<file path="src/rtl/atm_account_arbiter.sv">
// atm_account_arbiter: round-robin arbiter serialising ATM deposit/withdraw/enquiry against a shared balance file
module atm_account_arbiter #(
  parameter int NUM_ATM  = 4,
  parameter int ACCOUNTS = 8,
  parameter int BAL_W    = 8,
  parameter int AMT_W    = 5
) (
  input  logic                     clk,
  input  logic                     rst,
  input  logic [NUM_ATM-1:0]       req,
  input  logic [2*NUM_ATM-1:0]     req_op,
  input  logic [8*NUM_ATM-1:0]     req_card,
  input  logic [AMT_W*NUM_ATM-1:0] req_amount,
  input  logic                     init_we,
  input  logic [7:0]               init_card,
  input  logic [BAL_W-1:0]         init_balance,
  output logic [NUM_ATM-1:0]       grant,
  output logic [NUM_ATM-1:0]       done,
  output logic [1:0]               resp_status,
  output logic [BAL_W-1:0]         resp_balance,
  output logic                     busy
);
  localparam int WW = $clog2(NUM_ATM);
  localparam int IW = $clog2(ACCOUNTS);
  typedef enum logic [2:0] {IDLE, LATCH, READ, EXEC, RESP} state_t;
  state_t state, state_n;
  logic [WW-1:0] p, win, win_n;
  logic [WW:0] k;
  logic found, wr;
  logic [1:0] op, status, st_n;
  logic [7:0] card;
  logic [AMT_W-1:0] amt;
  logic [BAL_W-1:0] work, result, res_n;
  logic [BAL_W:0] sum;
  logic [BAL_W-1:0] bal [ACCOUNTS];
  assign busy = state != IDLE;
  // walk downward from the farthest slot so the nearest requester after p is the last to win
  always_comb begin
    win_n = p;
    found = 1'b0;
    k = '0;
    for (int i = NUM_ATM - 1; i >= 0; i--) begin
      k = {1'b0, p} + (WW+1)'(i);
      if (k >= (WW+1)'(NUM_ATM)) k = k - (WW+1)'(NUM_ATM);
      if (req[k[WW-1:0]]) begin
        win_n = k[WW-1:0];
        found = 1'b1;
      end
    end
  end
  always_comb begin
    state_n = state == IDLE  ? ((found && !init_we) ? LATCH : IDLE) :
              state == LATCH ? READ :
              state == READ  ? EXEC :
              state == EXEC  ? RESP : IDLE;
  end
  always_comb begin
    sum = {1'b0, work} + (BAL_W+1)'(amt);
    wr = 1'b0;
    st_n = 2'b00;
    res_n = work;
    if (op == 2'b00 || card == 8'h00) st_n = 2'b11;
    else if (op == 2'b01) begin
      if (sum[BAL_W]) st_n = 2'b10;
      else begin
        res_n = sum[BAL_W-1:0];
        wr = 1'b1;
      end
    end else if (op == 2'b10) begin
      if (BAL_W'(amt) > work) st_n = 2'b01;
      else begin
        res_n = work - BAL_W'(amt);
        wr = 1'b1;
      end
    end
  end
  always_ff @(posedge clk) begin
    if (rst) state <= IDLE;
    else state <= state_n;
  end
  always_ff @(posedge clk) begin
    if (rst) begin
      p <= '0;
      win <= '0;
      grant <= '0;
      done <= '0;
      resp_status <= 2'b00;
      resp_balance <= '0;
      op <= 2'b00;
      card <= 8'h00;
      amt <= '0;
      work <= '0;
      status <= 2'b00;
      result <= '0;
      for (int i = 0; i < ACCOUNTS; i++) bal[i] <= '0;
    end else begin
      done <= '0;
      if (state == IDLE) begin
        win <= win_n;
        if (init_we && init_card != 8'h00) bal[init_card[IW-1:0]] <= init_balance;
      end
      if (state == LATCH) begin
        grant <= NUM_ATM'(1) << win;
        op <= req_op[2*win +: 2];
        card <= req_card[8*win +: 8];
        amt <= req_amount[AMT_W*win +: AMT_W];
      end
      if (state == READ) work <= bal[card[IW-1:0]];
      if (state == EXEC) begin
        status <= st_n;
        result <= res_n;
        if (wr) bal[card[IW-1:0]] <= res_n;
      end
      if (state == RESP) begin
        done <= grant;
        grant <= '0;
        resp_status <= status;
        resp_balance <= result;
        p <= win == WW'(NUM_ATM - 1) ? '0 : win + 1'b1;
      end
    end
  end
endmodule
</file>
<file path="config.mk">
export PLATFORM = asap7
export DESIGN_NAME = atm_account_arbiter
export DESIGN_NICKNAME = d
export VERILOG_FILES = /design/src/rtl/atm_account_arbiter.sv
export SDC_FILE = /design/constraint.sdc
export NUM_CORES = 1
export LEC_CHECK = 0
export ABC_CLOCK_PERIOD_IN_PS = 700
export BUFFER_PORTS_ARGS = -buffer_cell BUFx2_ASAP7_75t_R
export CORE_MARGIN = 1.5
export CORE_UTILIZATION = 50
export CORNER = BC
export DETAILED_ROUTE_END_ITERATION = 8
export PLACE_DENSITY = 0.73
export SLEW_MARGIN = 20
export SYNTH_ARGS = -nofsm -noshare
export SYNTH_HDL_FRONTEND = slang
export SYNTH_SLANG_ARGS = --single-unit
export TNS_END_PERCENT = 30
</file>
<file path="constraint.sdc">
# times in ps, capacitances in fF
create_clock -name clk -period 700 [get_ports clk]
set_clock_uncertainty 10 [all_clocks]
set_input_delay 0 -clock clk [delete_from_list [all_inputs] [get_ports clk]]
set_output_delay 0 -clock clk [all_outputs]
set_load 2 [all_outputs]
</file>
# == After elaboration in Yosys (flattened, before gate mapping) ==
# Memories as Yosys holds them, arrays and structs flattened. A register that Yosys moved wholly into a read port is not among the register bits.
# Cells that the tools add are included.
# totals
reg_bits,50
latchBits,0
ramBits,64
rom_bits,0
inputBits,83
output_inout_bits,19
n_memories,1
# memory_table
name,depth,word_bits,read_ports,rd_clocked_by_memory_dff,wr,line_no,text
bal,8,8,1,1,8,35,logic [BAL_W-1:0] bal [ACCOUNTS];
# op_classes
add_sub_neg,10
n_mul,1
div_mod_pow,0
n_lt_le_gt_ge,9
n_eq_ne,7
shift,4
muxes,57
bitwise,1
n_reduce_logical,13
# ops
cell,count
$mux 8,7
$shiftx 32x6->8,1
$mux 1,28
$mux 2,12
$shiftx 20x6->5,1
$mux 3,6
$reduce_or 8->1,2
$lt 2x3->1 const B,4
$add 8x5->9,1
$ge 3x3->1 const B,3
$bmux 1 s2,4
$gt 5x8->1,1
$logic_not 8->1,1
$reduce_bool 8->1,1
$shiftx 8x4->2,1
$sub 2x1->2 const B,4
$sub 8x5->8,1
$add 2x2->3 const B,2
$eq 3x2->1 const B,2
$mul 3x2->5 const A,1
$eq 2x2->1 const B,2
$reduce_or 2->1,2
$shl 1x2->4 const A,1
$add 2x1->3 const B,1
other kinds (12),13

# == Depth between registers and ports, before layout ==
# Gate-level depths: netlist of the first run.
# logic_depth
depth_word,12
depth_mapped,12
mapped_depth_nobuf,12

# == Worst setup path after synthesis of the first run ==
# No wires, ideal clock.
# synth_path
path_kind,register to register
startpoint,register amt[0]
endpoint,memory bal[1][5]
setup_time_ps,15.1
arrival_time_ps,266.9
t_required_ps,674.9
setup_slack_ps,408.0
stages_incl_launch_ff,13
path_buffers,0
synth_period_minus_slack_ps,292.0
path_cell_list,DFFHQNx1 -> INVx1 -> AND2x2 -> FAx1 -> INVx1 -> FAx1 -> OR2x2 -> AOI221x1 -> OR3x1 -> AO22x1 -> AOI21x1 -> OA31x2 -> OA21x2
# synth_lines
element,line_no,text
"start, declared",32,logic [AMT_W-1:0] amt;
"start signal, assigned",106,amt <= req_amount[AMT_W*win +: AMT_W];
"end, declared",35,

==> results of run 1 <==
[power groups by stage]
stage	clock network [mW]	logic, mW	registers, mW
after floorplan	0	0.218	0.309
after global placement	0	0.229	0.326
after detailed placement	0	0.230	0.326
after CTS	0.330	0.263	0.318
after global routing	0.339	0.277	0.320
final	0.330	0.267	0.318
[critical path, delay by kind of cell, from the launching register on]
family,cells,cell delay [ps]
AND/OR/NAND/NOR,3,72
AO/OA/AOI/OAI,5,165
buffers and inverters,2,25
flip-flops,1,47
adder cells (fa/ha/maj),1,21
[area by class of cell]
| type | instances | area, sq um |
|---|---|---|
| Timing Repair Buffer | 249 | 18.20 |
| Inverter | 164 | 7.232 |
| Sequential cell | 122 | 35.59 |
| Multi-Input combinational cell | 564 | 61.18 |
| Fill cell | 1100 | 83.15 |
| Clock inverter | 3 | 0.2187 |
| Clock buffer | 26 | 5.438 |
| Tap cell | 108 | 3.149 |
[cells by family after synthesis]
logic type	Yosys count	share of synthesized area (%)
and+or+nand+nor	252	21.39
xor gates and xnor gates	9	1.341
AOI/OAI and AO/OA	298	32.60
DFF	122	32.72
adders and majority gates	5	0.9386
buffers and inverters	224	11.02
[flip-flops by register name, indices dropped and copies added (netlist names), 3 cells and up]
name / cells
done: 4
amt: 5
state: 3
resp_balance: 8
grant: 4
card: 8
bal: 64
result: 8
work: 8
[path summary, 6_finish.rpt]
check	start	slack [ps]	to	cells past startpoint
worst max-delay path	amt[0]	347	bal[6][3]	11
worst max register to register	amt[0]	347	bal[6][3]	11
worst min register to register	grant[0]	23	done[0]	1
worst min-delay path	req_amount[6]	0.5	amt[1]	7
[cells in the mapped netlist (15+ instances only)]
cell	n	area (sq um)
BUFx2	48	3.499
AND4x1	46	4.695
INVx1	162	7.086
OA211x2	85	9.914
OA21x2	46	4.695
AND2x2	15	1.312
OR3x1	32	2.799
AND3x1	34	2.974
AO221x1	17	2.479
AO21x1	59	5.161
NOR2x1	24	2.100
NAND2x1	78	6.823
DFFHQNx1	122	35.58
OAI21x1	15	1.750
[stage by stage]
stage	cells	worst slack, ps
after floorplan	910	408.0
after global routing	1236	338.9
after global placement	1062	363.2
after detailed placement	1062	362.2
after CTS	1234	351.4
final	1236	347.2
[per-layer routing]
metal,vias up,routed length [um]
M5,0,89
M6,0,0
M3,664,1343
M4,93,310
M7,-,0
M2,4967,972
M1,3589,-
[repair_timing]
action / CTS / global route
hold endpoints to repair: 93 / 1
setup buffers: 0 / 0
hold buffers: 143 / 2
==> flow_summary_export.csv, run 1 <==
group,metric,value,unit
status,run_status,"complete, no violations",
floorplan,ioPinCount,102,
layout,stdcell_area,131.0,sq um
yosys,synthArstFlopShare,0,%
layout,layout_common_cells,"BUFx2, INVx1, DFFHQNx1",
pwr,p_switching,0.2662,mW
global_route,use_m2,23.36,%
pwr,combPwrFrac,29.2,%
floorplan,die_width,17.75,um
timing,tightest_slew,203.0,ps
timing,finalCriticalPeriod,352.8,ps
timing,timing.fmax,2834,MHz
critical_path,crit_arrival,400,ps
critical_path,crit_fanout,11,
yosys,synthFlopType,"DFFHQNx1",
layout,final_common_cell,"BUFx2",
place,routabilityCongestion,0.5917,
pwr,swShare,29.08,%
yosys,seq_area_frac_synth,32.72,%
pwr,leakage,85.72,nW
place,hpwl,1803,um
pwr,intPower,0.6490,mW
floorplan,num_rows,54,
place,post_dp_cell_area,114.8,sq um
global_route,grt_max_degree,78,
global_route,overflow,0,
cts,cts_max_path_buffers,2,
cts,numCtsBuffers,17,
route,firstDrtPassIters,4,
pwr,seqPwrFrac,34.8,%
layout,final_nets,1206,
yosys,postSynthCellCount,910,
layout,antenna_cells,0,
layout,syn2layout_area_growth,20.47,%
cts,htreeDepth,4,
global_route,gr-usage-m3,20.83,%
place,port-buffer-count,101,
critical_path,endpoint_kind,"register",
yosys,synth.distinct_cells,42,
job,drv_cap,0,
critical_path,crit_required,748,ps
global_route,top_usage_layer,"M2",
global_route,grt_usage,10.24,%
yosys,syn-mean-instance-area,0.1195,sq um
global_route,grt_pass1_vias,8380,
route,antenna_left,0,
route,drc,0,
critical_path,cp_slowest_cell,"AO21x1",
timing,drv_slew,0,
route,vias_per_cell,7.535,
layout,drive_above_1_share,41.31,%
yosys,syn_area,108.7,sq um
cts,root_buffer,"BUFx4",
floorplan,die_h,17.75,um
floorplan,start_util,50.78,%
floorplan,core,214.2,sq um
pwr,p_clk_share,36.1,%
yosys,yosys_warnings,1,
critical_path,worst_path_largest_cell_delay,48,ps
cts,clock_sinks,122,
floorplan,dieArea,315.0,sq um
global_route,grt_use_m4,2.897,%
timing,holdWs,0.5080,ps
timing,hold_viol,0,
layout,utilization,61.17,%
timing,setup_violations,0,
critical_path,start_kind,"register",
timing,fin_crit_sh,50.40,%
cts,cts_resized,0,
timing,relSlewSlack,36.55,%
timing,rsz0062_at_grt,"no",
critical_path,path_cells,"INVx1 > AND2x2 > FAx1 > OR2x2 > AO221x1 > OAI21x1 > AO21x2 > AO21x1 > OR2x6 > AO32x1 > BUFx2",
route,vias,9313,
cts,clk_latency,66,ps
global_route,grt_first_pass_wirelength,4249,um
timing,fin_tns_setup,0,ps
pwr,vdd_drop_max,2.552,mV
route,drt_wl_total,2715,um
worst_hold_path,holdCritPathClass,"in -> reg",
critical_path,worstSetupPathType,"reg -> reg",
pwr,finalPower,0.9154,mW
route,wl_per_cell,2.197,um
yosys,yosys_register_bits,122,
cts,cts_tree,"done",
yosys,syn_nets,998,
cts,clk_pin_slew,10,ps
route,first_iter_violations,379,
pwr,powerDensity,6987,nW/um^2
(Power assumes the default switching activity.)
==> run 2: changes to the inputs <==
--- a/config.mk
+++ b/config.mk
@@ -5,7 +5,8 @@
 export SDC_FILE = /design/constraint.sdc
 export NUM_CORES = 1
 export LEC_CHECK = 0
-export ABC_CLOCK_PERIOD_IN_PS = 700
+export ABC_AREA = 1
+export ABC_CLOCK_PERIOD_IN_PS = 330
 export BUFFER_PORTS_ARGS = -buffer_cell BUFx2_ASAP7_75t_R
 export CORE_MARGIN = 1.5
 export CORE_UTILIZATION = 50
==> constraint.sdc (replaced) <==
# times in ps, capacitances in fF
create_clock -name clk -period 330 [get_ports clk]
set_clock_uncertainty 10 [all_clocks]
set_input_delay 0 -clock clk [delete_from_list [all_inputs] [get_ports clk]]
set_output_delay 0 -clock clk [all_outputs]
set_load 2 [all_outputs]
==> run 2 against run 1 <==
Net effect: non-clock buffer count is 23 higher; final area is 2.1% lower; area after synthesis is 7.9% lower; first-iteration DRC count is 60% lower; flip-flop and latch count stayed put; utilization is 4.9 points higher; total power is 100% higher; synthesized cell count is 14% lower; hold slack better by 0.13 ps; critical path type unchanged; highest routed layer unchanged.
==> flow_summary_export.csv, run 2 <==
group,metric,value,unit
critical_path,r2r_slack,12,ps
yosys,yosys_register_bits,122,
cts,clock_sinks,122,
critical_path,cp_slowest_cell,"DFFHQNx2",
yosys,synth_common_cells,"DFFHQNx1, NAND2x1, AO21x1, OAI21x1, INVx1",
layout,final_common_cell,"BUFx2",
critical_path,start_kind,"register",
worst_hold_path,min_from,"init_balance[3]",
floorplan,num_rows,51,
pwr,leakage,82.44,nW
yosys,yosysMostFrequentCell,"DFFHQNx1",
critical_path,crit_arrival,364,ps
yosys,syn_nets,875,
yosys,synth.distinct_cells,34,
layout,layout_common_cells,"BUFx2, DFFHQNx1, NAND2x1",
place,hpwl,1774,um
cts,cts_tree,"done",
critical_path,crit_required,376,ps
critical_path,path_cells,"NOR2x2 > FAx1 > INVx1 > OAI21x1 > NAND2x1 > OAI21x1 > AOI21x1 > NOR2x2 > OAI21x1 > INVx2 > BUFx6f > OAI21x1 > OAI21x1 > NAND2x1 > OAI21x1",
critical_path,cp_common_cell,"OAI21x1",
route,first_iter_violations,150,
cts,root_buffer,"BUFx4",
timing,hold_viol,0,
yosys,syn_area,100.2,sq um
yosys,yosys_warnings,1,
place,port-buffer-count,101,
global_route,grt_first_pass_wirelength,3845,um
route,drc,0,
global_route,overflow,0,
cts,cts_max_path_buffers,2,
timing,rsz0062_at_grt,"no",
floorplan,start_util,51.60,%
critical_path,crit_fanout,14,
job,drv_cap,0,
yosys,seq_area_frac_synth,35.52,%
global_route,grt_max_degree,37,
critical_path,cpLargestDelayFamily,"compound AO/OA/AOI/OAI gates",
yosys,syn-mean-instance-area,0.1273,sq um
timing,finalCriticalPeriod,318.2,ps
critical_path,endpoint_kind,"register",
layout,largest_register,"bal",
yosys,synthFlopType,"DFFHQNx1",
worst_hold_path,whs_path_depth,8,
global_route,grt_pass1_vias,7834,
layout,largest_reg_flops,64,
critical_path,crit_buf_inv,3,
pwr,vdd_drop_max,5.775,mV
worst_hold_path,hold_path_end,"bal[0][3]",
floorplan,ioPinCount,102,
place,post_dp_cell_area,109.9,sq um
timing,timing.fmax,3143,MHz
timing,tightest_slew,110.7,ps
timing,fin_tns_setup,0,ps
layout,syn2layout_area_growth,28.08,%
pwr,powerDensity,14420,nW/um^2
route,drt_wl_total,2440,um
critical_path,rr_endpoint,"bal[0][4]",
worst_hold_path,holdCritPathClass,"in -> reg",
timing,relSlewSlack,65.40,%
critical_path,cp.depth,15,
place,routabilityCongestion,0.5730,
floorplan,die_h,17.15,um
layout,antenna_cells,0,
floorplan,die_width,17.15,um
route,vias_per_cell,7.014,
floorplan,core,194.1,sq um
layout,drive_above_1_share,38.98,%
timing,setup_violations,0,
route,firstDrtPassIters,4,
pwr,finalPower,1.850,mW
yosys,postSynthCellCount,787,
critical_path,worstSetupPathType,"reg -> reg",
timing,fin_crit_sh,96.42,%
route,vias,8129,
route,wl_per_cell,2.105,um
yosys,synth_area_leaders,"DFFHQNx1, OAI21x1, NAND2x1, AO21x1, AOI21x1",
cts,clk_latency,64,ps
critical_path,r2r_start,"amt[0]",
timing,drv_slew,0,
cts,numCtsBuffers,17,
layout,stdcell_area,128.3,sq um
yosys,synthArstFlopShare,0,%
cts,clk_pin_slew,11,ps
critical_path,worst_path_largest_cell_delay,50,ps
cts,htreeDepth,4,
global_route,grt_usage,9.961,%
layout,final_nets,1132,
yosys,yosys.area.top_type,"DFFHQNx1",
route,antenna_left,0,
critical_path,r2r_cells,15,
status,run_status,"complete, no violations",
yosys,synth_top_area_share,35.52,%
floorplan,dieArea,294.2,sq um
-- run 2: power by group --
part / internal [mW] / leakage [nW] / switching, mW
Combinational: 0.231 / 56.4 / 0.245
Sequential: 0.599 / 20.1 / 0.0222
Clock: 0.502 / 5.86 / 0.251
Total: 1.33 / 82.4 / 0.519
-- run 2: timing repair --
item	in CTS	in global routing
hold buffers	125	3
setup buffers	0	20
gates resized for setup	0	8
endpoints found under the hold margin	106	3
setup endpoints to repair	0	64
-- run 2: cell type report --
| type | count | area [sq um] |
|---|---|---|
| sequential | 122 | 35.60 |
| clock inverter | 5 | 0.4082 |
| timing repair buffer | 272 | 21.33 |
| multi-input combinational | 551 | 58.42 |
| clock buffer | 27 | 5.803 |
| fill | 938 | 65.80 |
| inverter | 80 | 3.732 |
| tap | 102 | 2.974 |
-- run 2: tightest hold or removal path: cells and delay by family --
family                 cells  cell delay, ps
buffers and inverters      4              50
AOI/OAI and AO/OA          2              13
and+or+nand+nor            2              17
-- run 2: how the worst max path moves through the flow --
stage,from,to
2_1_floorplan,work[0],bal[0][0]
3_3_place_gp,work[0],bal[3][0]
3_5_place_dp,work[0],bal[0][6]
4_1_cts,work[0],bal[0][6]
5_1_grt,amt[0],bal[0][4]
6_report,amt[0],bal[0][4]
-- run 2: cell families after synthesis --
| family | after synthesis | share of synthesized area, % |
|---|---|---|
| AOI/OAI and AO/OA | 328 | 36.02 |
| xor gates and xnor gates | 9 | 1.456 |
| adders and majority gates | 5 | 1.019 |
| buffers and inverters | 114 | 6.435 |
| DFF | 122 | 35.52 |
| and+or+nand+nor | 209 | 19.55 |
-- run 2: stage by stage --
| step | utilization (%) | hold WS (ps) | setup slack, ps | instances |
|---|---|---|---|---|
| 4_1_cts | 64.54 | 0.1925 | 1.918 | 1136 |
| 3_3_place_gp | 56.64 | 13.49 | 7.702 | 979 |
| 5_1_grt | 66.10 | 0.02363 | 0.3482 | 1159 |
| 3_5_place_dp | 56.64 | 13.09 | -0.6496 | 979 |
| 6_report | 66.10 | 0.6363 | 11.81 | 1159 |
| 2_1_floorplan | - | 9.196 | -28.09 | 787 |
-- run 2: layer usage --
metal	global-route usage, %	wire, um	up-vias
M6	0	0	0
M7	0	0	-
M4	3.373	273	90
M3	20.68	1227	516
M2	21.24	844	4329
M5	3.005	94	0
M1	-	-	3194
==> run 3: changes to the inputs <==
--- a/config.mk
+++ b/config.mk
@@ -6,7 +6,7 @@
 export NUM_CORES = 1
 export LEC_CHECK = 0
 export ABC_AREA = 1
-export ABC_CLOCK_PERIOD_IN_PS = 330
+export ABC_CLOCK_PERIOD_IN_PS = 380
 export BUFFER_PORTS_ARGS = -buffer_cell BUFx2_ASAP7_75t_R
 export CORE_MARGIN = 1.5
 export CORE_UTILIZATION = 50
==> constraint.sdc (replaced) <==
# times in ps, capacitances in fF
create_clock -name clk -period 380 [get_ports clk]
set_clock_uncertainty 10 [all_clocks]
set_input_delay 0 -clock clk [delete_from_list [all_inputs] [get_ports clk]]
set_output_delay 0 -clock clk [all_outputs]
set_load 2 [all_outputs]
==> run 3 against run 2 <==
Net effect: die area is the same; routed wire length fell by 5.4%; flip-flop and latch count unchanged; setup slack improved by 5.1 ps; cell count is 3.4% lower; utilization decreased by 2.3 points; critical path type unchanged.
==> flow_summary_export.csv, run 3 (same netlist as run 2, synthesis figures left out) <==
group,metric,value,unit
global_route,use_m2,22.25,%
layout,final_common_cell,"BUFx2",
cts,clock_sinks,122,
pwr,vdd_drop_max,3.913,mV
timing,finalCriticalPeriod,363.1,ps
status,run_status,"complete, no violations",
worst_hold_path,holdCritPathClass,"in -> reg",
layout,antenna_cells,0,
layout,syn2layout_area_growth,23.72,%
route,wl_per_cell,2.061,um
critical_path,endpoint_kind,"register",
route,firstDrtPassIters,4,
global_route,gr-usage-m3,19.21,%
timing,fin_tns_setup,0,ps
floorplan,die_h,17.15,um
global_route,grt_usage,9.646,%
timing,timing.fmax,2754,MHz
global_route,top_usage_layer,"M2",
route,antenna_left,0,
pwr,powerDensity,12730,nW/um^2
layout,filler_cell_count,1013,
layout,layout_common_cells,"BUFx2, DFFHQNx1, NAND2x1",
timing,setup_violations,0,
timing,holdWs,1.251,ps
cts,numCtsBuffers,17,
global_route,grt_first_pass_wirelength,3736,um
global_route,grt_max_degree,37,
floorplan,dieArea,294.2,sq um
timing,tightest_slew,179.4,ps
timing,hold_viol,0,
place,hpwl,1649,um
place,port-buffer-count,101,
job,drv_cap,0,
route,drc,0,
floorplan,die_width,17.15,um
floorplan,ioPinCount,102,
route,vias_per_cell,7.044,
layout,drive_above_1_share,35.66,%
timing,fin_crit_sh,95.54,%
cts,clk_pin_slew,11,ps
floorplan,num_rows,51,
pwr,leakage,77.81,nW
cts,htreeDepth,4,
critical_path,crit_fanout,14,
floorplan,start_util,51.60,%
layout,final_nets,1096,
global_route,grt_pass1_vias,7483,
timing,relSlewSlack,43.94,%
critical_path,worstSetupPathType,"reg -> reg",
timing,rsz0062_at_grt,"no",
cts,clk_latency,61,ps
place,routabilityCongestion,0.5590,
cts,cts_max_path_buffers,2,
floorplan,core,194.1,sq um
global_route,overflow,0,
critical_path,crit_arrival,409,ps
critical_path,r2r_slack,17,ps
cts,root_buffer,"BUFx4",
cts,cts_tree,"done",
critical_path,crit_required,425,ps
timing,drv_slew,0,
layout,largest_reg_flops,64,
layout,largest_register,"bal",
route,first_iter_violations,192,
global_route,grt_use_m4,2.366,%
route,drt_wl_total,2308,um
worst_hold_path,whs_path_depth,7,
route,vias,7889,
critical_path,start_kind,"register",
critical_path,r2r_cells,15,
[run 3: cell count changes in the layout (fill, tap and decap cells not counted), moves of 4 or more]
cell,before,now
NAND2x1,116,120
NAND2x2,7,3
BUFx2,230,226
BUFx6f,15,1
BUFx3,28,10
[run 3: path summary, 6_finish.rpt]
path                    end          from
setup / recovery  bal[7][6]       work[0]
hold / removal    bal[0][0]  init_card[0]
hold reg to reg   bal[7][1]     bal[7][1]
setup reg to reg  bal[7][6]       work[0]
[run 3: worst max-delay path, cell delays in order (launching register included)]
cell and delay, ps:
DFFHQNx1 39, INVx1 16, NOR2x1 13, FAx1 15, INVx1 18, OAI21x1 15, NAND2x1 12, OAI21x1 13
AOI21x1 21, NOR2x2 18, OAI21x1 41, INVx3 33, NOR2x1 17, AOI21x1 28, NAND2x1 25, OAI21x1 10
[run 3: timing repair]
action,4_1_cts,5_1_grt
endpoints found under the hold margin,98,0
hold buffers,124,0
setup buffers,0,1
gates resized for setup,0,1
setup endpoints to repair,0,56
[run 3: report_power, final]
part / switching (mW) / internal (mW) / leakage (nW) / total [mW]
combinational: 0.206 / 0.184 / 51.9 / 0.391
clock: 0.201 / 0.447 / 5.84 / 0.647
sequential: 0.0190 / 0.520 / 20.1 / 0.539
[run 3: cell type report]
cell class / instances / area (sq um) / share of cell area, %
flip-flops and latches: 122 / 35.58 / 28.71
multi-input cells: 551 / 58.13 / 46.92
well taps: 102 / 2.974 / 2.401
clock buffers: 28 / 6.036 / 4.872
clock inverters: 1 / 0.07290 / 0.05884
inverters: 80 / 3.689 / 2.977
repair buffers: 236 / 17.42 / 14.06
[run 3: per-layer routing]
metal  vias to the layer above  wire (um)
M1                        3120          -
M2                        4234        894
M3                         449       1105
M4                          86        219
M5                           0         89
M6                           0          0
M7                           -          0
[run 3: metrics by stage]
stage,total power [mW],worst slack [ps],instances,instance area [sq um],utilization [%]
2_1_floorplan,0.8336,13.66,787,100.2,-
3_3_place_gp,0.8847,8.943,966,108.6,55.95
3_5_place_dp,0.8857,4.686,966,108.6,55.95
4_1_cts,1.576,9.345,1119,123.7,63.76
5_1_grt,1.613,0.5035,1120,123.9,63.84
6_report,1.577,16.95,1120,123.9,63.84
